===== config.mk =====
export PLATFORM = asap7
export DESIGN_NAME = axis_to_axil_writer_flat
export DESIGN_NICKNAME = d
export VERILOG_FILES = /design/src/rtl/axil_master_pkg.sv /design/src/rtl/axis_to_axil_writer_if.sv /design/src/rtl/axis_to_axil_writer.sv /design/src/flat_wrapper.sv
export SDC_FILE = /design/constraint.sdc
export NUM_CORES = 1
export LEC_CHECK = 0
export ABC_CLOCK_PERIOD_IN_PS = 290
export BUFFER_PORTS_ARGS = -buffer_cell BUFx2_ASAP7_75t_R
export CORE_UTILIZATION = 43
export CORNER = TC
export CTS_CLUSTER_DIAMETER = 30
export DETAILED_ROUTE_END_ITERATION = 10
export MAX_ROUTING_LAYER = M5
export PLACE_DENSITY = 0.76
export SLEW_MARGIN = 10
export SYNTH_ARGS = -nofsm -noshare
export SYNTH_HDL_FRONTEND = slang
export SYNTH_SLANG_ARGS = --single-unit

===== constraint.sdc =====
# times in ps, capacitances in fF
create_clock -name clock -period 290 [get_ports clock]
set_input_delay 87 -clock clock [delete_from_list [all_inputs] [get_ports clock]]
set_output_delay 87 -clock clock [all_outputs]
set_load 0.5 [all_outputs]

===== src/rtl/axil_master_pkg.sv =====
// Shared AXI-Lite master definitions: write-side FSM states and BRESP codes.
// The read-side counterpart imports the same package.
package axil_master_pkg;

  typedef enum logic [1:0] {
    IDLE  = 2'd0,
    WRITE = 2'd1,
    RESP  = 2'd2
  } axil_wr_state_t;

  localparam logic [1:0] AXI_RESP_OKAY   = 2'b00;
  localparam logic [1:0] AXI_RESP_SLVERR = 2'b10;
  localparam logic [1:0] AXI_RESP_DECERR = 2'b11;

endpackage


===== src/rtl/axis_to_axil_writer_if.sv =====
// Bus interfaces used by the stream-to-AXI-Lite writer: an AXI-Stream channel
// and a full AXI-Lite bus (write and read channels).
interface axi_stream #(
  parameter int DATA_WIDTH = 32,
  parameter int DEST_WIDTH = 32,
  parameter int USER_WIDTH = 1
);
  logic                  valid;
  logic                  ready;
  logic [DATA_WIDTH-1:0] data;
  logic [DEST_WIDTH-1:0] dest;
  logic [USER_WIDTH-1:0] user;
  logic                  last;

  modport master (output valid, data, dest, user, last, input ready);
  modport slave  (input valid, data, dest, user, last, output ready);
endinterface

interface axi_lite #(
  parameter int DATA_WIDTH = 32,
  parameter int ADDR_WIDTH = 32
);
  logic                    awvalid;
  logic                    awready;
  logic [ADDR_WIDTH-1:0]   awaddr;
  logic [2:0]              awprot;
  logic                    wvalid;
  logic                    wready;
  logic [DATA_WIDTH-1:0]   wdata;
  logic [DATA_WIDTH/8-1:0] wstrb;
  logic                    bvalid;
  logic                    bready;
  logic [1:0]              bresp;
  logic                    arvalid;
  logic                    arready;
  logic [ADDR_WIDTH-1:0]   araddr;
  logic [2:0]              arprot;
  logic                    rvalid;
  logic                    rready;
  logic [DATA_WIDTH-1:0]   rdata;
  logic [1:0]              rresp;

  modport master (
    output awvalid, awaddr, awprot, wvalid, wdata, wstrb, bready,
           arvalid, araddr, arprot, rready,
    input  awready, wready, bvalid, bresp, arready, rvalid, rdata, rresp
  );
  modport slave (
    input  awvalid, awaddr, awprot, wvalid, wdata, wstrb, bready,
           arvalid, araddr, arprot, rready,
    output awready, wready, bvalid, bresp, arready, rvalid, rdata, rresp
  );
endinterface


===== src/rtl/axis_to_axil_writer.sv =====
// Turns each accepted stream beat into one AXI-Lite single-beat write
// (address = BASE_ADDRESS + dest), flagging error responses and timeouts.
module axis_to_axil_writer
  import axil_master_pkg::*;
#(
  parameter int                    DATA_WIDTH   = 32,
  parameter int                    ADDR_WIDTH   = 32,
  parameter int                    DEST_WIDTH   = 32,
  parameter logic [ADDR_WIDTH-1:0] BASE_ADDRESS = '0,
  parameter int                    TIMEOUT      = 255
) (
  input  logic     clock,
  input  logic     reset,
  axi_stream.slave axis,
  axi_lite.master  axi,
  output logic     busy,
  output logic     resp_error,
  output logic     timeout
);

  localparam int              CNT_W    = $clog2(TIMEOUT + 1);
  localparam logic [CNT_W-1:0] CNT_LAST = CNT_W'(TIMEOUT - 1);

  axil_wr_state_t        state_q, state_d;
  logic                  ready_q, ready_d;
  logic                  awvalid_q, awvalid_d;
  logic                  wvalid_q, wvalid_d;
  logic                  bready_q, bready_d;
  logic [ADDR_WIDTH-1:0] awaddr_q, awaddr_d;
  logic [DATA_WIDTH-1:0] wdata_q, wdata_d;
  logic                  aw_done_q, aw_done_d;
  logic                  w_done_q, w_done_d;
  logic [CNT_W-1:0]      count_q, count_d;
  logic                  busy_q, busy_d;
  logic                  resp_error_q, resp_error_d;
  logic                  timeout_q, timeout_d;
  logic                  abort;

  logic [DEST_WIDTH-1:0] dest_in;
  logic                  unused_inputs;

  assign dest_in       = axis.dest;
  assign unused_inputs = ^{axis.user, axis.last, dest_in,
                           axi.arready, axi.rvalid, axi.rdata, axi.rresp};

  always_comb begin
    state_d      = state_q;
    ready_d      = ready_q;
    awvalid_d    = awvalid_q;
    wvalid_d     = wvalid_q;
    bready_d     = bready_q;
    awaddr_d     = awaddr_q;
    wdata_d      = wdata_q;
    aw_done_d    = aw_done_q;
    w_done_d     = w_done_q;
    count_d      = count_q;
    busy_d       = busy_q;
    resp_error_d = 1'b0;
    timeout_d    = 1'b0;
    abort        = 1'b0;

    case (state_q)
      IDLE: begin
        if (axis.valid && ready_q) begin
          awaddr_d  = BASE_ADDRESS + dest_in[ADDR_WIDTH-1:0];
          wdata_d   = axis.data;
          count_d   = '0;
          aw_done_d = 1'b0;
          w_done_d  = 1'b0;
          awvalid_d = 1'b1;
          wvalid_d  = 1'b1;
          ready_d   = 1'b0;
          busy_d    = 1'b1;
          state_d   = WRITE;
        end
      end

      WRITE: begin
        // AW and W complete independently; each VALID drops right after its own handshake.
        count_d   = count_q + CNT_W'(1);
        aw_done_d = aw_done_q | (awvalid_q & axi.awready);
        w_done_d  = w_done_q | (wvalid_q & axi.wready);
        awvalid_d = ~aw_done_d;
        wvalid_d  = ~w_done_d;
        if (count_q == CNT_LAST) begin
          abort = 1'b1;
        end else if (aw_done_d && w_done_d) begin
          bready_d = 1'b1;
          state_d  = RESP;
        end
      end

      RESP: begin
        // A response arriving on the last counted cycle still completes normally.
        count_d = count_q + CNT_W'(1);
        if (bready_q && axi.bvalid) begin
          resp_error_d = (axi.bresp != AXI_RESP_OKAY);
          bready_d     = 1'b0;
          ready_d      = 1'b1;
          busy_d       = 1'b0;
          state_d      = IDLE;
        end else if (count_q == CNT_LAST) begin
          abort = 1'b1;
        end
      end

      default: begin
        awvalid_d = 1'b0;
        wvalid_d  = 1'b0;
        bready_d  = 1'b0;
        ready_d   = 1'b1;
        busy_d    = 1'b0;
        state_d   = IDLE;
      end
    endcase

    if (abort) begin
      timeout_d = 1'b1;
      awvalid_d = 1'b0;
      wvalid_d  = 1'b0;
      bready_d  = 1'b0;
      ready_d   = 1'b1;
      busy_d    = 1'b0;
      state_d   = IDLE;
    end
  end

  always_ff @(posedge clock) begin
    if (reset) begin
      state_q      <= IDLE;
      ready_q      <= 1'b1;
      awvalid_q    <= 1'b0;
      wvalid_q     <= 1'b0;
      bready_q     <= 1'b0;
      awaddr_q     <= '0;
      wdata_q      <= '0;
      aw_done_q    <= 1'b0;
      w_done_q     <= 1'b0;
      count_q      <= '0;
      busy_q       <= 1'b0;
      resp_error_q <= 1'b0;
      timeout_q    <= 1'b0;
    end else begin
      state_q      <= state_d;
      ready_q      <= ready_d;
      awvalid_q    <= awvalid_d;
      wvalid_q     <= wvalid_d;
      bready_q     <= bready_d;
      awaddr_q     <= awaddr_d;
      wdata_q      <= wdata_d;
      aw_done_q    <= aw_done_d;
      w_done_q     <= w_done_d;
      count_q      <= count_d;
      busy_q       <= busy_d;
      resp_error_q <= resp_error_d;
      timeout_q    <= timeout_d;
    end
  end

  assign axis.ready  = ready_q;
  assign axi.awvalid = awvalid_q;
  assign axi.awaddr  = awaddr_q;
  assign axi.awprot  = 3'b000;
  assign axi.wvalid  = wvalid_q;
  assign axi.wdata   = wdata_q;
  assign axi.wstrb   = '1;
  assign axi.bready  = bready_q;
  assign axi.arvalid = 1'b0;
  assign axi.araddr  = '0;
  assign axi.arprot  = 3'b000;
  assign axi.rready  = 1'b0;

  assign busy       = busy_q;
  assign resp_error = resp_error_q;
  assign timeout    = timeout_q;

endmodule


===== src/flat_wrapper.sv =====
// flat-port wrapper written by rule: the top's interface ports become plain ports
module axis_to_axil_writer_flat import axil_master_pkg::*;
#(
  parameter int                    DATA_WIDTH   = 32,
  parameter int                    ADDR_WIDTH   = 32,
  parameter int                    DEST_WIDTH   = 32,
  parameter logic [ADDR_WIDTH-1:0] BASE_ADDRESS = '0,
  parameter int                    TIMEOUT      = 255
)
  (clock, reset, busy, resp_error, timeout, axis_valid, axis_data, axis_dest, axis_user, axis_last, axis_ready, axi_awvalid, axi_awaddr, axi_awprot, axi_wvalid, axi_wdata, axi_wstrb, axi_bready, axi_arvalid, axi_araddr, axi_arprot, axi_rready, axi_awready, axi_wready, axi_bvalid, axi_bresp, axi_arready, axi_rvalid, axi_rdata, axi_rresp);
  axi_stream #(.DATA_WIDTH(DATA_WIDTH), .DEST_WIDTH(DEST_WIDTH)) axis_i ();
  axi_lite #(.DATA_WIDTH(DATA_WIDTH), .ADDR_WIDTH(ADDR_WIDTH)) axi_i ();
  input  logic clock;
  input  logic reset;
  output logic busy;
  output logic resp_error;
  output logic timeout;
  input wire logic [$bits(axis_i.valid)-1:0] axis_valid;
  input wire logic [$bits(axis_i.data)-1:0] axis_data;
  input wire logic [$bits(axis_i.dest)-1:0] axis_dest;
  input wire logic [$bits(axis_i.user)-1:0] axis_user;
  input wire logic [$bits(axis_i.last)-1:0] axis_last;
  output wire logic [$bits(axis_i.ready)-1:0] axis_ready;
  output wire logic [$bits(axi_i.awvalid)-1:0] axi_awvalid;
  output wire logic [$bits(axi_i.awaddr)-1:0] axi_awaddr;
  output wire logic [$bits(axi_i.awprot)-1:0] axi_awprot;
  output wire logic [$bits(axi_i.wvalid)-1:0] axi_wvalid;
  output wire logic [$bits(axi_i.wdata)-1:0] axi_wdata;
  output wire logic [$bits(axi_i.wstrb)-1:0] axi_wstrb;
  output wire logic [$bits(axi_i.bready)-1:0] axi_bready;
  output wire logic [$bits(axi_i.arvalid)-1:0] axi_arvalid;
  output wire logic [$bits(axi_i.araddr)-1:0] axi_araddr;
  output wire logic [$bits(axi_i.arprot)-1:0] axi_arprot;
  output wire logic [$bits(axi_i.rready)-1:0] axi_rready;
  input wire logic [$bits(axi_i.awready)-1:0] axi_awready;
  input wire logic [$bits(axi_i.wready)-1:0] axi_wready;
  input wire logic [$bits(axi_i.bvalid)-1:0] axi_bvalid;
  input wire logic [$bits(axi_i.bresp)-1:0] axi_bresp;
  input wire logic [$bits(axi_i.arready)-1:0] axi_arready;
  input wire logic [$bits(axi_i.rvalid)-1:0] axi_rvalid;
  input wire logic [$bits(axi_i.rdata)-1:0] axi_rdata;
  input wire logic [$bits(axi_i.rresp)-1:0] axi_rresp;
  assign axis_i.valid = axis_valid;
  assign axis_i.data = axis_data;
  assign axis_i.dest = axis_dest;
  assign axis_i.user = axis_user;
  assign axis_i.last = axis_last;
  assign axis_ready = axis_i.ready;
  assign axi_awvalid = axi_i.awvalid;
  assign axi_awaddr = axi_i.awaddr;
  assign axi_awprot = axi_i.awprot;
  assign axi_wvalid = axi_i.wvalid;
  assign axi_wdata = axi_i.wdata;
  assign axi_wstrb = axi_i.wstrb;
  assign axi_bready = axi_i.bready;
  assign axi_arvalid = axi_i.arvalid;
  assign axi_araddr = axi_i.araddr;
  assign axi_arprot = axi_i.arprot;
  assign axi_rready = axi_i.rready;
  assign axi_i.awready = axi_awready;
  assign axi_i.wready = axi_wready;
  assign axi_i.bvalid = axi_bvalid;
  assign axi_i.bresp = axi_bresp;
  assign axi_i.arready = axi_arready;
  assign axi_i.rvalid = axi_rvalid;
  assign axi_i.rdata = axi_rdata;
  assign axi_i.rresp = axi_rresp;
  axis_to_axil_writer #(.DATA_WIDTH(DATA_WIDTH), .ADDR_WIDTH(ADDR_WIDTH), .DEST_WIDTH(DEST_WIDTH), .BASE_ADDRESS(BASE_ADDRESS), .TIMEOUT(TIMEOUT)) u_core (.clock(clock), .reset(reset), .axis(axis_i), .axi(axi_i), .busy(busy), .resp_error(resp_error), .timeout(timeout));
endmodule

==> Implementation_results.wiki <==
{| class="wikitable"
! Metric !! Value
|-
| Result of the run || finished clean
|-
| Storage cell area || 24.2 sq um
|-
| Endpoints failing hold || 0
|-
| Sequential-to-total area share from yosys stat || 0.439
|-
| Detailed-route via count || 4,083
|-
| Setup repair bufs after CTS || 0
|-
| Worst Clk Skew || ~4.0 ps
|-
| Maximum level of the CTS H-tree || 3
|-
| Worst-case hold path end point || u_core.resp_error
|-
| Count of cells along the worst register-to-register path || 4
|-
| DRT Pass-1 Iters || 3
|-
| Count of fill cells added during filler insertion || 651
|-
| Largest stage delay on the critical path || 70 ps
|-
| Critical-path top delay cell || DFFHQNx1
|-
| Category of cells accounting for the largest share of critical-path delay || flip-flops
|-
| M2 wire length || 448 um
|-
| Average wire per standard cell || about 1.7 um
|-
| Avg Inst Size Synth || roughly 0.13 sq um
|-
| Clock slew seen by the registers of the worst setup and hold paths || 23 ps
|-
| Core Box Area || 125 sq um
|-
| Initial core utilization || 0.442
|-
| Kind of end point of the critical path || primary output
|-
| Number of setup violations in the final report || 0
|-
| Number of buffers added on ports || 142
|-
| Area of the die || 178 sq um
|-
| Global-route usage over all layers || 0.103
|-
| Clock root buffer || BUFx4
|-
| Num ports || about 230
|-
| Post-synthesis sequential element count || 83
|-
| Total congestion overflow || 0
|-
| Number of nets in the layout || 688
|-
| Post-synthesis to final-layout area growth || 21.4%
|-
| Unrepaired setup endpoints after global routing || no
|-
| M3 wire length || ~490 um
|-
| Hold depth || 2
|-
| Horizontal die dimension || 13.3 um
|-
| CTS tree || done
|-
| Critical register-to-register path endpoint || u_core.axi.awaddr[21]
|-
| Accumulated negative setup slack || 0 ps
|-
| Commonest cells after routing, fill and taps aside || BUFx2, INVx1, DFFHQNx1
|-
| Die Y-Extent || 13.3 um
|-
| Hpwl dp || 880 um
|-
| M4 WL || 108 um
|-
| Area of all placed cells without fillers || 67.0 sq um
|-
| Number of synthesis warnings || 1
|-
| Total routed wirelength || 1160 um
|-
| Fin crit share || 0.912
|-
| Count of clock tree sinks || 83
|-
| Clock network latency to the later pin of the worst-skew pair || 64 ps
|-
| Launch instance of the worst register-to-register path || u_core.axis.ready
|-
| Wire length of the first global-routing pass || 1830 um
|-
| First-iteration detailed-routing DRC count || between 70 and 80
|-
| Number of remaining DRC errors || 0
|-
| Achievable Freq || between 3 and 4 GHz
|-
| Quantity of hold-fixing buffers added after cts || 0
|-
| Flop-to-flop setup slack || 51 ps
|-
| Synth cell types || 33
|-
| Start point of the worst min-delay path || axi_bvalid
|-
| Maximum capacitance violations || 0
|-
| Cell Area, Synth || 55.2 sq um
|-
| Total clock buffers created by CTS || 9
|-
| Cell chain of the critical path || INVx2, BUFx2
|-
| Layout cell share with drive strength beyond 1 || 0.562
|-
| # diodes || 0
|-
| Leakage || just under 60 nW
|-
| Largest voltage drop on the vdd net || 6.50 mV
|-
| Placer Congestion || 0.539
|-
| Crit path max fanout || 4
|-
| Critical path type || flop to primary output
|-
| Headroom to the max-slew limit || 0.754
|-
| Critical path arrival || between 150 and 200 ps
|-
| Type of origin of the critical path || flop
|-
| Post-cts repair resize count || 0
|-
| Placement Cell Area || 65.2 sq um
|-
| Footprint of the multi-input gates || 21.3 sq um
|-
| Crit path required time || 203 ps
|-
| Post-Synthesis Cells || 441
|-
| Worst hold path type || input port to flop
|-
| Via count of the first global-routing pass || 4,006
|-
| Most common library cell in the layout ignoring fill and taps || BUFx2
|-
| Pin count of the biggest net entering global routing || 46
|-
| Via-per-instance ratio || between 6 and 7
|-
| Total buffers and inverters traversed by the critical path || 2
|-
| Transition time of the tightest slew-check pin || 78.9 ps
|-
| Max Buffers Root-to-Sink || 2
|-
| Time the final worst path needs with I/O delays and setup || 264 ps
|-
| Remaining antenna violation count after routing || 0
|-
| Power per cell area || 11,700 mW/mm^2
|-
| Placement row count || 41
|-
| Count of pins over their slew limit || 0
|-
| Timing startpoint of the critical path || u_core.axis.ready
|}
## how the worst max path moves through the flow
stage	end	cells after the start	slack (ps)
6_report	axis_ready	2	26
5_1_grt	axis_ready	2	16
4_1_cts	axis_ready	2	23
3_5_place_dp	u_core.axi.wdata[16]	6	19
3_3_place_gp	u_core.axi.awaddr[28]	6	19
2_1_floorplan	u_core.axi.awaddr[10]	6	41
## worst register-to-register path, stage by stage, from the launching register on
cell and delay (ps):
DFFHQNx1 70, INVx2 23, AND4x1 42, BUFx6f 32, OA211x2 61
## cell type report
class,count,share of cell area
tap,82,0.0357
timing repair buffer,153,0.173
clock buffer,15,0.0261
multi-input combinational,200,0.318
tie,44,0.0287
sequential,83,0.361
inverter,87,0.0575
## cells in the mapped netlist
master | number | share of area
OA21x2 | 7 | 0.013
AND2x2 | 4 | 0.0063
AO21x1 | 4 | 0.0063
OR2x2 | 65 | 0.10
AO32x1 | 2 | 0.0042
AO211x2 | 1 | 0.0042
OAI21x1 | 2 | 0.0042
BUFx6f | 2 | 0.0053
BUFx2 | 62 | 0.082
NAND2x1 | 2 | 0.0032
INVx2 | 2 | 0.0021
AND5x1 | 1 | 0.0021
INVx1 | 85 | 0.067
DFFHQNx1 | 83 | 0.44
AO221x1 | 2 | 0.0053
XOR2x2 | 1 | 0.0029
TIEHIx1 | 1 | 0.00079
OA31x2 | 1 | 0.0040
AOI21x1 | 4 | 0.0085
AND2x4 | 1 | 0.0026
NOR2x1 | 6 | 0.0095
OA211x2 | 73 | 0.15
XNOR2x2 | 1 | 0.0029
OR4x1 | 2 | 0.0037
AND3x1 | 9 | 0.014
AOI211x1 | 3 | 0.0095
OR5x1 | 2 | 0.0042
AO31x2 | 2 | 0.0085
AND4x1 | 3 | 0.0055
TIELOx1 | 1 | 0.00079
BUFx3 | 2 | 0.0032
OR3x1 | 2 | 0.0032
BUFx12f | 3 | 0.014
## routing by layer
layer  vias up  GRT usage  share of wire
M3         275      0.142           0.42
M5           0     0.0529          0.096
M6           0          -              0
M7           -          -              0
M4         129     0.0282          0.093
M1        1616          -              -
M2        2063      0.169           0.39
## registers in the layout, summed over array words and instances (netlist names)
| name | flops |
|---|---|
| u_core.aw_done_q | 1 |
| u_core.axi.awaddr | 32 |
| u_core.axi.awvalid | 1 |
| u_core.axi.bready | 1 |
| u_core.axi.wdata | 32 |
| u_core.axi.wvalid | 1 |
| u_core.axis.ready | 1 |
| u_core.busy | 1 |
| u_core.count_q | 8 |
| u_core.resp_error | 1 |
| u_core.state_q | 2 |
| u_core.timeout | 1 |
| u_core.w_done_q | 1 |
## power by group
part,total [mW],switching [mW],internal (mW)
clock network,0.216,0.110,0.107
logic,0.177,0.0769,0.0999
registers,0.393,0.00997,0.383
total,0.786,0.197,0.589
## metrics by stage
stage / total power [mW] / instances / hold WS (ps) / utilization / setup WS, ps
2_1_floorplan: 0.537 / 483 / 71.5 / - / 40.9
3_3_place_gp: 0.582 / 649 / 67.0 / 0.522 / 19.2
6_report: 0.786 / 664 / 40.2 / 0.536 / 25.6
3_5_place_dp: 0.584 / 649 / 67.9 / 0.522 / 18.9
5_1_grt: 0.813 / 664 / 36.5 / 0.536 / 16.4
4_1_cts: 0.791 / 664 / 37.8 / 0.536 / 22.6
## cell families after synthesis
kind of cell,after synthesis,share of synthesized area
compound gates,101,0.222
xor+xnor,2,0.00581
buf+inv,156,0.174
flops,83,0.439
other cells,2,0.00159
simple gates,97,0.158
(Power assumes the default switching activity.)
